===== config.mk =====
export PLATFORM = asap7
export DESIGN_NAME = mest_seq_ctrl
export DESIGN_NICKNAME = d
export VERILOG_FILES = /design/src/rtl/mest_seq_ctrl.sv
export SDC_FILE = /design/constraint.sdc
export NUM_CORES = 1
export LEC_CHECK = 0
export BUFFER_PORTS_ARGS = -buffer_cell BUFx4_ASAP7_75t_R
export CORE_AREA = 1.5 1.5 9.3 9.5
export CORNER = BC
export CTS_CLUSTER_DIAMETER = 15
export DETAILED_ROUTE_END_ITERATION = 8
export DIE_AREA = 0 0 10.8 11
export PLACE_DENSITY = 0.9
export RECOVER_POWER = 100
export SLEW_MARGIN = 10
export SYNTH_ARGS = -nofsm -noshare
export SYNTH_HDL_FRONTEND = slang
export SYNTH_SLANG_ARGS = --single-unit

===== constraint.sdc =====
# times in ps, capacitances in fF
create_clock -name clk -period 225 [get_ports clk]
set_input_delay 22.5 -clock clk [delete_from_list [all_inputs] [get_ports clk]]
set_output_delay 22.5 -clock clk [all_outputs]
set_load 5 [all_outputs]

===== src/rtl/mest_seq_ctrl.sv =====
// mest_seq_ctrl -- program sequencer for a small datapath.
//
// Fetches instruction words from a program ROM with a fixed read latency,
// decodes control opcodes (HALT, JMP and, optionally, JZ) locally and hands
// every other instruction to the datapath, waiting for its completion.
//
// Optional feature: define MEST_SEQ_BRANCH_EN to decode opcode 4'hD as JZ
// (conditional jump on the zero flag captured from the last datapath op).
// With the macro undefined, 4'hD is an ordinary datapath instruction and no
// zero-flag register is built.
//
// Ports
//   clk             single clock, rising edge
//   i_reset_n       asynchronous active-low reset
//   i_start         start pulse, honoured only in IDLE
//   o_req           program-memory read request (one cycle per fetch)
//   o_prog_counter  program-memory read address
//   i_instruction   program-memory read data (opcode in MSBs, [7:0] target)
//   o_exec_valid    instruction presented to datapath
//   o_exec_instr    registered instruction to datapath
//   i_exec_done     datapath completed the presented instruction
//   i_zero_flag     datapath zero flag, valid with i_exec_done
//   o_busy          high in every state except IDLE
//   o_all_done      one-cycle program-complete pulse
//
// state  | meaning
// IDLE   | waiting for i_start
// FETCH  | o_req asserted for the current PC
// WAIT   | ROM read latency countdown
// DECODE | i_instruction sampled and decoded
// EXEC   | instruction held on the datapath until i_exec_done
// DONE   | o_all_done pulse, then back to IDLE
module mest_seq_ctrl #(
   parameter int OP_CODE_SIZE     = 4,
   parameter int INSTRUCTION_SIZE = OP_CODE_SIZE + 8 + 8 + 8,
   parameter int ROM_DEPTH        = 256,
   parameter int ROM_LATENCY      = 1,
   localparam int PCW             = $clog2(ROM_DEPTH)
) (
   input  logic                        clk,
   input  logic                        i_reset_n,
   input  logic                        i_start,
   output logic                        o_req,
   output logic [PCW-1:0]              o_prog_counter,
   input  logic [INSTRUCTION_SIZE-1:0] i_instruction,
   output logic                        o_exec_valid,
   output logic [INSTRUCTION_SIZE-1:0] o_exec_instr,
   input  logic                        i_exec_done,
   input  logic                        i_zero_flag,
   output logic                        o_busy,
   output logic                        o_all_done
);

   typedef enum logic [2:0] {
      S_IDLE, S_FETCH, S_WAIT, S_DECODE, S_EXEC, S_DONE
   } state_t;

   localparam logic [OP_CODE_SIZE-1:0] OP_HALT = OP_CODE_SIZE'(4'hF);
   localparam logic [OP_CODE_SIZE-1:0] OP_JMP  = OP_CODE_SIZE'(4'hE);
   localparam logic [2:0]              WAIT_LOAD = 3'(ROM_LATENCY - 1);

   state_t                      state_q, state_d;
   logic [PCW-1:0]              pc_q, pc_d;
   logic [2:0]                  wcnt_q, wcnt_d;
   logic [INSTRUCTION_SIZE-1:0] instr_q, instr_d;

   logic [OP_CODE_SIZE-1:0] opcode;
   logic [PCW-1:0]          target;
   logic [PCW-1:0]          pc_inc;
   logic                    last_addr;

   assign opcode    = i_instruction[INSTRUCTION_SIZE-1 -: OP_CODE_SIZE];
   assign target    = PCW'(i_instruction[7:0]);
   assign pc_inc    = pc_q + PCW'(1);
   assign last_addr = (pc_q == PCW'(ROM_DEPTH - 1));

`ifdef MEST_SEQ_BRANCH_EN
   localparam logic [OP_CODE_SIZE-1:0] OP_JZ = OP_CODE_SIZE'(4'hD);
   logic z_q, z_d;
`else
   logic unused_zero_flag;
   assign unused_zero_flag = i_zero_flag;
`endif

   always_comb begin
      state_d = state_q;
      pc_d    = pc_q;
      wcnt_d  = wcnt_q;
      instr_d = instr_q;
`ifdef MEST_SEQ_BRANCH_EN
      z_d     = z_q;
`endif
      case (state_q)
         S_IDLE: begin
            if (i_start) begin
               pc_d    = '0;
               state_d = S_FETCH;
            end
         end
         S_FETCH: begin
            wcnt_d  = WAIT_LOAD;
            state_d = S_WAIT;
         end
         S_WAIT: begin
            if (wcnt_q == 3'd0) state_d = S_DECODE;
            else                wcnt_d  = wcnt_q - 3'd1;
         end
         S_DECODE: begin
            if (opcode == OP_HALT) begin
               state_d = S_DONE;
            end else if (opcode == OP_JMP) begin
               pc_d    = target;
               state_d = S_FETCH;
`ifdef MEST_SEQ_BRANCH_EN
            end else if (opcode == OP_JZ) begin
               // Taken jumps go anywhere; a fall-through obeys the no-wrap rule.
               if (z_q) begin
                  pc_d    = target;
                  state_d = S_FETCH;
               end else if (last_addr) begin
                  state_d = S_DONE;
               end else begin
                  pc_d    = pc_inc;
                  state_d = S_FETCH;
               end
`endif
            end else begin
               instr_d = i_instruction;
               state_d = S_EXEC;
            end
         end
         S_EXEC: begin
            if (i_exec_done) begin
`ifdef MEST_SEQ_BRANCH_EN
               z_d = i_zero_flag;
`endif
               if (last_addr) begin
                  state_d = S_DONE;
               end else begin
                  pc_d    = pc_inc;
                  state_d = S_FETCH;
               end
            end
         end
         S_DONE:  state_d = S_IDLE;
         default: state_d = S_IDLE;
      endcase
   end

   always_ff @(posedge clk or negedge i_reset_n) begin
      if (!i_reset_n) begin
         state_q <= S_IDLE;
         pc_q    <= '0;
         wcnt_q  <= 3'd0;
         instr_q <= '0;
`ifdef MEST_SEQ_BRANCH_EN
         z_q     <= 1'b0;
`endif
      end else begin
         state_q <= state_d;
         pc_q    <= pc_d;
         wcnt_q  <= wcnt_d;
         instr_q <= instr_d;
`ifdef MEST_SEQ_BRANCH_EN
         z_q     <= z_d;
`endif
      end
   end

   // Outputs decode straight from the state register so reset clears them
   // in the same cycle it is asserted.
   assign o_req          = (state_q == S_FETCH);
   assign o_exec_valid   = (state_q == S_EXEC);
   assign o_busy         = (state_q != S_IDLE);
   assign o_all_done     = (state_q == S_DONE);
   assign o_prog_counter = pc_q;
   assign o_exec_instr   = instr_q;

endmodule


==> impl_metrics.tcl, run 1 <==
set metrics [dict create \
    ys_ff_latch 42 \
    pin_count 73 \
    dp_cells 385 \
    nNetsFinal 396 \
    drcViolationCount 0 \
    syn_area_um2 31.4 \
    worst_pin_slew_ps 136 \
    ys_warn_count 1 \
    layout_commonest_cell "BUFx4" \
    detail_route.wl_per_cell_um 1.67 \
    tns_ps 0 \
    drt-pass1-iter-count 3 \
    clock-sinks 42 \
    fp.dieW_um 10.8 \
    cap_viol_max_count 0 \
    ir_drop_v 0.00859 \
    max_freq_ghz 4.59 \
    reg2reg_slack_ps 12 \
    ys.flop_type "DFFASRHQNx1" \
    viasPerCell 5.86 \
    initial_core_util_pct 51.5 \
    crit_chain "AND2x2 > AND2x2 > BUFx4" \
    critPathMostFrequentCell "AND2x2" \
    maxSlewHeadroom_pct 57.4 \
    synth_comb_area_leader "simple AND/OR/NAND/NOR gates" \
    via_count 2473 \
    synth-compound-area-share_pct 19.3 \
    grt_pass1_vias 2421 \
    grt_use_total_pct 7.38 \
    first_iter_violations 83 \
    crit_family "flip-flops" \
    synthAdderAreaFrac_pct 0 \
    cts-htree-levels 2 \
    cp_data_arrival_time_ps 196 \
    gp_congestion 0.495 \
    total_leakage_power_nw 21.0 \
    setup_viol 0 \
    clockBufferDepth 2 \
    power_density_nw_per_um2 40500 \
    ys_seq_area_share_pct 50.7 \
    avgSynthCellArea_um2 0.141 \
    cts-root-buf "BUFx2" \
    detail-route-antenna-nets 0 \
    hold_class "in -> reg" \
    drt-total-wl_um 704 \
    status "completed" \
    critPathLaunchType "flop" \
    total_power_mw 1.78 \
    required_ps 203 \
    setup_ws_ps 6.98 \
    place_ws_ps 17.1 \
    grt_first_pass_wirelength_um 1130 \
    period_needed_ps 218 \
    cts_buffers 5 \
    syn2layout_area_growth_pct 39.9 \
    rsz0062_at_grt "no" \
    end_kind "output port" \
    post-route-period-util_pct 96.9 \
    slowest_delay_ps 67 \
    die_area_um2 119 \
    portBuffers 71 \
    antennaDiodeCount 0 \
    final_cell_mix "BUFx4, DFFASRHQNx1, TIEHIx1, INVx1, BUFx2" \
    synth_async_sr_flop_share_pct 100 \
    clk_pin_slew_worst_paths_ps 28 \
    path_class "reg -> out" \
    final_cells 422 \
    core-area_um2 60.9 \
    synthCells 223 \
    drive_gt1_share_pct 39.6 \
    grt.overflow.total 0 \
    nFillCells 326 \
    crit_fanout 11 \
    synthXorXnorAreaFrac_pct 0 \
    post_synth_and_or_nand_nor_area_fraction_pct 20.0 \
    grt_max_degree 55 \
    dp_hpwl_um 522 \
    cpMaxStageDelayCell "DFFASRHQNx1" \
    synthDistinctLibCells 30 \
    finClkSkew_ps 4.00 \
    rows 29 \
    finalMaxSlewViolations 0 \
    cts_tree "done" \
    crit_buf_inv 1 \
    insertion_delay_ps 40 \
    finalHoldViolations 0 \
    die_h_um 11 \
]
metrics by stage:
step                hold slack, ps  util (%)  cell area (um^2)
global route                  5.57      72.1              43.9
global placement              38.6      67.8              41.3
detailed placement            39.4      67.8              41.3
CTS                         0.0844      72.1              43.9
finish                        7.08      72.1              43.9
floorplan                     5.60         -              33.2
power breakdown:
group / internal (mW) / leakage, nW / switching (mW)
logic: 0.514 / 15.9 / 0.565
registers: 0.452 / 4.75 / 0.111
clock network: 0.0414 / 0.375 / 0.0951
total: 1.01 / 21.0 / 0.772
flip-flops by register name, summed over array words and instances, names as in the netlist:
| signal | count |
|---|---|
| o_exec_instr | 28 |
| o_prog_counter | 8 |
| state_q | 3 |
| wcnt_q | 3 |
area by class of cell:
cell class / instances / area [um^2] / share of cell area [%]
Tap cell: 58 / 1.69 / 3.85
Multi-Input combinational cell: 126 / 12.3 / 28.1
Clock inverter: 2 / 0.160 / 0.365
Sequential cell: 42 / 15.9 / 36.3
Clock buffer: 6 / 0.437 / 0.996
Timing Repair Buffer: 104 / 9.65 / 22.0
Tie cell: 42 / 1.84 / 4.18
Inverter: 42 / 1.87 / 4.25
per-layer routing:
metal  GRT usage, %  routed length, um  vias to the layer above
M7                0                  0                        -
M6                0                  0                        0
M5             2.42                 32                        0
M4             2.78                 84                       34
M3             15.2                334                      173
M2             15.6                253                     1306
M1                -                  -                      960
worst min-delay path: stages:
cell and delay, ps:
BUFx4 14, INVx1 7, AO32x1 18
final timing paths:
kind | startpoint | endpoint | cells after the start
setup / recovery | state_q[1]$_DFFE_PN0P_ | o_exec_valid | 3
hold / removal | i_exec_done | state_q[2]$_DFFE_PN0P_ | 3
setup reg to reg | state_q[1]$_DFFE_PN0P_ | o_prog_counter[5]$_DFFE_PN0P_ | 5
hold reg to reg | wcnt_q[2]$_DFFE_PN0P_ | wcnt_q[2]$_DFFE_PN0P_ | 1
max in group asynchronous | i_reset_n | o_prog_counter[2]$_DFFE_PN0P_ | 2
min in group asynchronous | i_reset_n | o_exec_instr[18]$_DFFE_PN0P_ | 2
kinds of logic after synthesis:
| kind of cell | Yosys count |
|---|---|
| buffers and inverters | 54 |
| flip-flops | 42 |
| AO/OA/AOI/OAI | 58 |
| AND/OR/NAND/NOR | 68 |
| other | 1 |
repair_timing:
item                      4_1_cts  5_1_grt
hold buffers                   27        2
hold endpoints to repair       68        2
setup buffers                   0        0
gates resized for setup         0        0
synth_stat cells (3+ instances only):
master,number,area (um^2)
AND2x2,7,0.612
AND3x1,6,0.525
AO21x1,29,2.54
AO22x2,4,0.583
AO32x1,8,0.933
BUFx2,6,0.437
BUFx6f,4,0.583
DFFASRHQNx1,42,15.9
INVx1,40,1.75
NAND2x1,6,0.525
NOR2x1,28,2.45
OA21x2,9,0.919
OR2x2,3,0.262
OR3x1,10,0.875
No activity file was read; power rests on OpenSTA's default activity.
==> inputs of run 2 (changes only) <==
GPL_TIMING_DRIVEN = 0   (was unset)
==> run 2 against run 1 <==
Compared with the run above:
- setup slack better by 5.1 ps
- final area up 2.0%
- sequential share of layout area decreased by 0.72 points
- critical path depth grew 4
- register-to-register slack about the same
- combinational power rose by 4%
- fmax increased by 2.4%
- flip-flop and latch count is the same
- total power increased by 4.0%
- critical path type is now reg -> reg
==> impl_metrics.tcl, run 2 (synthesis gave the netlist of run 1 again) <==
set metrics [dict create \
    drt-total-wl_um 716 \
    switchingPower_uw 772 \
    hold_class "in -> reg" \
    cts_buffers 5 \
    maxSlewHeadroom_pct 58.2 \
    worstHoldStart "i_exec_done" \
    ir_drop_v 0.00963 \
    core-area_um2 60.9 \
    detail_route.wl_per_cell_um 1.67 \
    rsz0062_at_grt "no" \
    grt_use_total_pct 7.38 \
    final_cell_mix "BUFx4, BUFx2, DFFASRHQNx1, TIEHIx1, INVx1" \
    die_h_um 11 \
    largest_reg_flops 28 \
    total_leakage_power_nw 21.9 \
    cts-root-buf "BUFx2" \
    nNetsFinal 404 \
    hold_depth 3 \
    status "completed" \
    cap_viol_max_count 0 \
    drt-pass1-iter-count 2 \
    period_needed_ps 213 \
    m2Wirelength_um 262 \
    insertion_delay_ps 39 \
    syn2layout_area_growth_pct 42.8 \
    cp_data_arrival_time_ps 240 \
    finClkSkew_ps 3.49 \
    clkPwrFrac_pct 9.7 \
    worst_hold_path.endpoint "state_q[2]$_DFFE_PN0P_" \
    swShare_pct 41.7 \
    clockBufferDepth 2 \
    comb_power_share_pct 60.5 \
    reg2reg_slack_ps 12 \
    post-route-period-util_pct 94.6 \
    gp_congestion 0.496 \
    reg2reg_from "state_q[1]$_DFFE_PN0P_" \
    rows 29 \
    crit_fanout 10 \
    grt_pass1_vias 2393 \
    total_power_mw 1.85 \
    crit_chain "BUFx2 > INVx2 > AND3x1 > AO221x1 > BUFx6f > OR3x1 > OA21x2" \
    critPathLaunchType "flop" \
    cts-htree-levels 2 \
    clk_pin_slew_worst_paths_ps 27 \
    cpMaxStageDelayCell "DFFASRHQNx1" \
    setup_ws_ps 12.1 \
    antennaDiodeCount 0 \
    postCtsSetupRepairBufs 0 \
    drive_gt1_share_pct 39.9 \
    required_ps 252 \
    drcViolationCount 0 \
    setup_viol 0 \
    grt_max_degree 43 \
    finalHoldViolations 0 \
    grt_first_pass_wirelength_um 1150 \
    p_int_mw 1.08 \
    worst_pin_slew_ps 134 \
    wl_m4_um 85 \
    clock-sinks 42 \
    portBuffers 71 \
    via_count 2510 \
    finalMaxSlewViolations 0 \
    layout_commonest_cell "BUFx4" \
    cts_tree "done" \
    max_freq_ghz 4.70 \
    r2r_end "o_prog_counter[2]$_DFFE_PN0P_" \
    pin_count 73 \
    wl_m3_um 343 \
    initial_core_util_pct 51.5 \
    r2r_cells 7 \
    detail-route-antenna-nets 0 \
    path_class "reg -> reg" \
    fp.dieW_um 10.8 \
    place_ws_ps 30.3 \
    die_area_um2 119 \
    end_kind "flop" \
    slowest_delay_ps 50 \
    dp_hpwl_um 527 \
    first_iter_violations 110 \
    tns_ps 0 \
    grt.overflow.total 0 \
    viasPerCell 5.85 \
    power_density_nw_per_um2 41300 \
    power_frac_seq_pct 29.8 \
]
==> run 2: changes by cell type in the layout (fill, tap and decap cells not counted), sizes merged <==
cell	previous run	this run
BUF	110	119
INV	44	42
==> run 2: final cells by class <==
type                       instances  area (um^2)
sequential                        42         15.9
fill                             304         16.1
tie                               42         1.84
buffer                            12         1.06
timing repair buffer             100         9.33
inverter                          42         1.87
clock buffer                       7        0.831
tap                               58         1.69
multi-input combinational        126         12.2
==> run 2: worst max-delay path by stage <==
stage,startpoint,to,depth (start not counted)
floorplan,state_q[1]$_DFFE_PN0P_,o_prog_counter[0]$_DFFE_PN0P_,7
finish,state_q[1]$_DFFE_PN0P_,o_prog_counter[2]$_DFFE_PN0P_,7
detailed placement,state_q[1]$_DFFE_PN0P_,o_prog_counter[6]$_DFFE_PN0P_,7
global route,state_q[0]$_DFFE_PN0P_,o_exec_valid,5
CTS,state_q[0]$_DFFE_PN0P_,o_exec_valid,5
global placement,state_q[1]$_DFFE_PN0P_,o_prog_counter[1]$_DFFE_PN0P_,7
==> run 2: through the flow <==
stage / instances / hold WS, ps / area, um^2 / utilization [%]
floorplan: 264 / 5.60 / 33.2 / -
global placement: 393 / 38.8 / 42.1 / 69.2
detailed placement: 393 / 38.6 / 42.1 / 69.2
CTS: 427 / 0.951 / 44.9 / 73.8
global route: 429 / 4.50 / 44.8 / 73.6
finish: 429 / 5.95 / 44.8 / 73.6
==> run 2: power by group through the flow <==
stage | Combinational, mW | Sequential (mW) | Clock [mW]
final | 1.12 | 0.551 | 0.179
after global routing | 1.16 | 0.560 | 0.188
after CTS | 1.14 | 0.552 | 0.182
after detailed placement | 1.12 | 0.560 | 0
after global placement | 1.12 | 0.557 | 0
after floorplan | 0.811 | 0.551 | 0
==> run 2: routing by layer <==
layer / vias up / track usage [%] / share of wire (%)
M3: 166 / 14.6 / 48
M1: 975 / - / -
M6: 0 / 0 / 0
M5: 0 / 2.14 / 3.6
M7: - / 0 / 0
M4: 33 / 2.68 / 12
M2: 1336 / 16.6 / 37
==> run 2: worst max-delay path, delay by kind of cell, from the launching register on <==
family	cells	cell delay, ps
AOI/OAI and AO/OA	2	44
DFF	1	50
buffers and inverters	3	57
and+or+nand+nor	2	45
==> run 2: what timing repair did <==
item,CTS,global route
resized for setup,0,0
hold buffers,27,2
endpoints found under the hold margin,68,2
==> inputs of run 3 (changes only) <==
MAX_ROUTING_LAYER = M5   (was unset)
RECOVER_POWER = 25   (was 100)
==> run 3 against run 2 <==
Compared with the run above:
- sequential share of layout area decreased by 0.18 points
- utilization grew 0.38 points
- wire length fell by 0.28%
- sequential power about the same
- total power is 0.87% higher
- register-to-register slack better by 11 ps
- via count shrank 0.24%
- fmax is essentially flat
- global-route usage grew 2.2 points
- count of clock-buffer cells in the layout is the same
- clock skew fell by 0.21 ps
- critical endpoint is now o_exec_valid
- largest power group unchanged
- highest routed layer unchanged
==> impl_metrics.tcl, run 3 (synthesis gave the netlist of run 1 again) <==
set metrics [dict create \
    clock-sinks 42 \
    finalHoldViolations 0 \
    dp_cells 393 \
    required_ps 203 \
    grt_first_pass_wirelength_um 1150 \
    cp_data_arrival_time_ps 190 \
    die_h_um 11 \
    portBuffers 71 \
    grt.overflow.total 0 \
    tns_ps 0 \
    grt_use_total_pct 9.63 \
    drt-total-wl_um 714 \
    drt-pass1-iter-count 2 \
    critPathMostFrequentCell "AND2x2" \
    rsz0062_at_grt "no" \
    total_leakage_power_nw 22.2 \
    cpMaxStageDelayCell "DFFASRHQNx1" \
    largest_reg_flops 28 \
    hold_class "in -> reg" \
    max_freq_ghz 4.70 \
    critPathLaunchType "flop" \
    cts_tree "done" \
    cp-startpoint "state_q[0]$_DFFE_PN0P_" \
    ir_drop_v 0.00965 \
    die_area_um2 119 \
    via_count 2504 \
    crit_fanout 10 \
    clk_pin_slew_worst_paths_ps 27 \
    initial_core_util_pct 51.5 \
    core-area_um2 60.9 \
    worstHoldStart "i_exec_done" \
    drcViolationCount 0 \
    rows 29 \
    gp_congestion 0.516 \
    drive_gt1_share_pct 40.7 \
    power_density_nw_per_um2 41400 \
    cts-root-buf "BUFx2" \
    dp_hpwl_um 527 \
    antennaDiodeCount 0 \
    r2r_end "o_prog_counter[2]$_DFFE_PN0P_" \
    cap_viol_max_count 0 \
    post-route-period-util_pct 94.6 \
    r2r_cells 7 \
    layout_commonest_cell "BUFx4" \
    status "completed" \
    hold_depth 3 \
    pin_count 73 \
    detail_route.wl_per_cell_um 1.66 \
    period_needed_ps 213 \
    grt_max_degree 43 \
    setup_viol 0 \
    finClkSkew_ps 3.28 \
    nNetsFinal 404 \
    fp.dieW_um 10.8 \
    clockBufferDepth 2 \
    reg2reg_slack_ps 23 \
    slowest_delay_ps 46 \
    total_power_mw 1.87 \
    cts_buffers 5 \
    finalMaxSlewViolations 0 \
    crit_chain "BUFx6f > AND2x2 > AND2x2 > BUFx3 > BUFx4" \
    maxSlewHeadroom_pct 56.6 \
    reg2reg_from "state_q[1]$_DFFE_PN0P_" \
    worst_pin_slew_ps 139 \
    worst_hold_path.endpoint "state_q[2]$_DFFE_PN0P_" \
    final_cell_mix "BUFx4, DFFASRHQNx1, TIEHIx1, BUFx2, INVx1" \
    post-route-util_pct 73.9 \
    viasPerCell 5.84 \
    syn2layout_area_growth_pct 43.5 \
    final_cells 429 \
    end_kind "output port" \
    detail-route-antenna-nets 0 \
    insertion_delay_ps 39 \
    path_class "reg -> out" \
    first_iter_violations 115 \
    grt_pass1_vias 2407 \
    cts-htree-levels 2 \
]
-- run 3: what timing repair did --
action                    4_1_cts  5_1_grt
setup buffers                   0        0
hold buffers                   27        2
hold endpoints to repair       68        2
gates resized for setup         0        0
-- run 3: per-layer routing --
layer | GRT usage, % | share of wire (%) | routed length, um
M3 | 14.5 | 47 | 338
M2 | 16.7 | 36 | 259
M4 | 2.68 | 12 | 87
M5 | 2.32 | 4.1 | 29
M6 | - | 0 | 0
M7 | - | 0 | 0
-- run 3: how the worst max path moves through the flow --
stage / endpoint / slack [ps]
floorplan: o_prog_counter[0]$_DFFE_PN0P_ / 39
global placement: o_prog_counter[1]$_DFFE_PN0P_ / 31
detailed placement: o_prog_counter[6]$_DFFE_PN0P_ / 30
CTS: o_exec_valid / 13
global route: o_exec_valid / 6
finish: o_exec_valid / 12
-- run 3: cell type report --
cell class | instances | area [um^2]
Buffer | 12 | 1.21
Multi-Input combinational cell | 126 | 12.3
Clock buffer | 7 | 0.831
Fill cell | 301 | 15.9
Sequential cell | 42 | 15.9
Timing Repair Buffer | 100 | 9.33
Tie cell | 42 | 1.84
Tap cell | 58 | 1.69
Inverter | 42 | 1.87
-- run 3: worst max-delay path: cells and delay by family (launching register included) --
family / cells / cell delay (ps)
AND/OR/NAND/NOR: 2 / 43
flip-flops: 1 / 46
buffers and inverters: 3 / 59
-- run 3: per-stage QoR --
stage                     setup slack [ps]  hold slack, ps  instance area, um^2
after floorplan                       39.4            5.60                 33.2
after global placement                30.9            38.8                 42.1
after global routing                  6.46            4.55                 45.0
final                                 12.1            6.18                 45.0
after CTS                             13.0           0.939                 44.9
after detailed placement              30.2            38.7                 42.1
-- run 3: where the power goes --
group	switching [mW]	internal, mW	total, mW
logic	0.586	0.547	1.13
registers	0.101	0.452	0.553
clock network	0.0891	0.0903	0.179
total	0.776	1.09	1.87
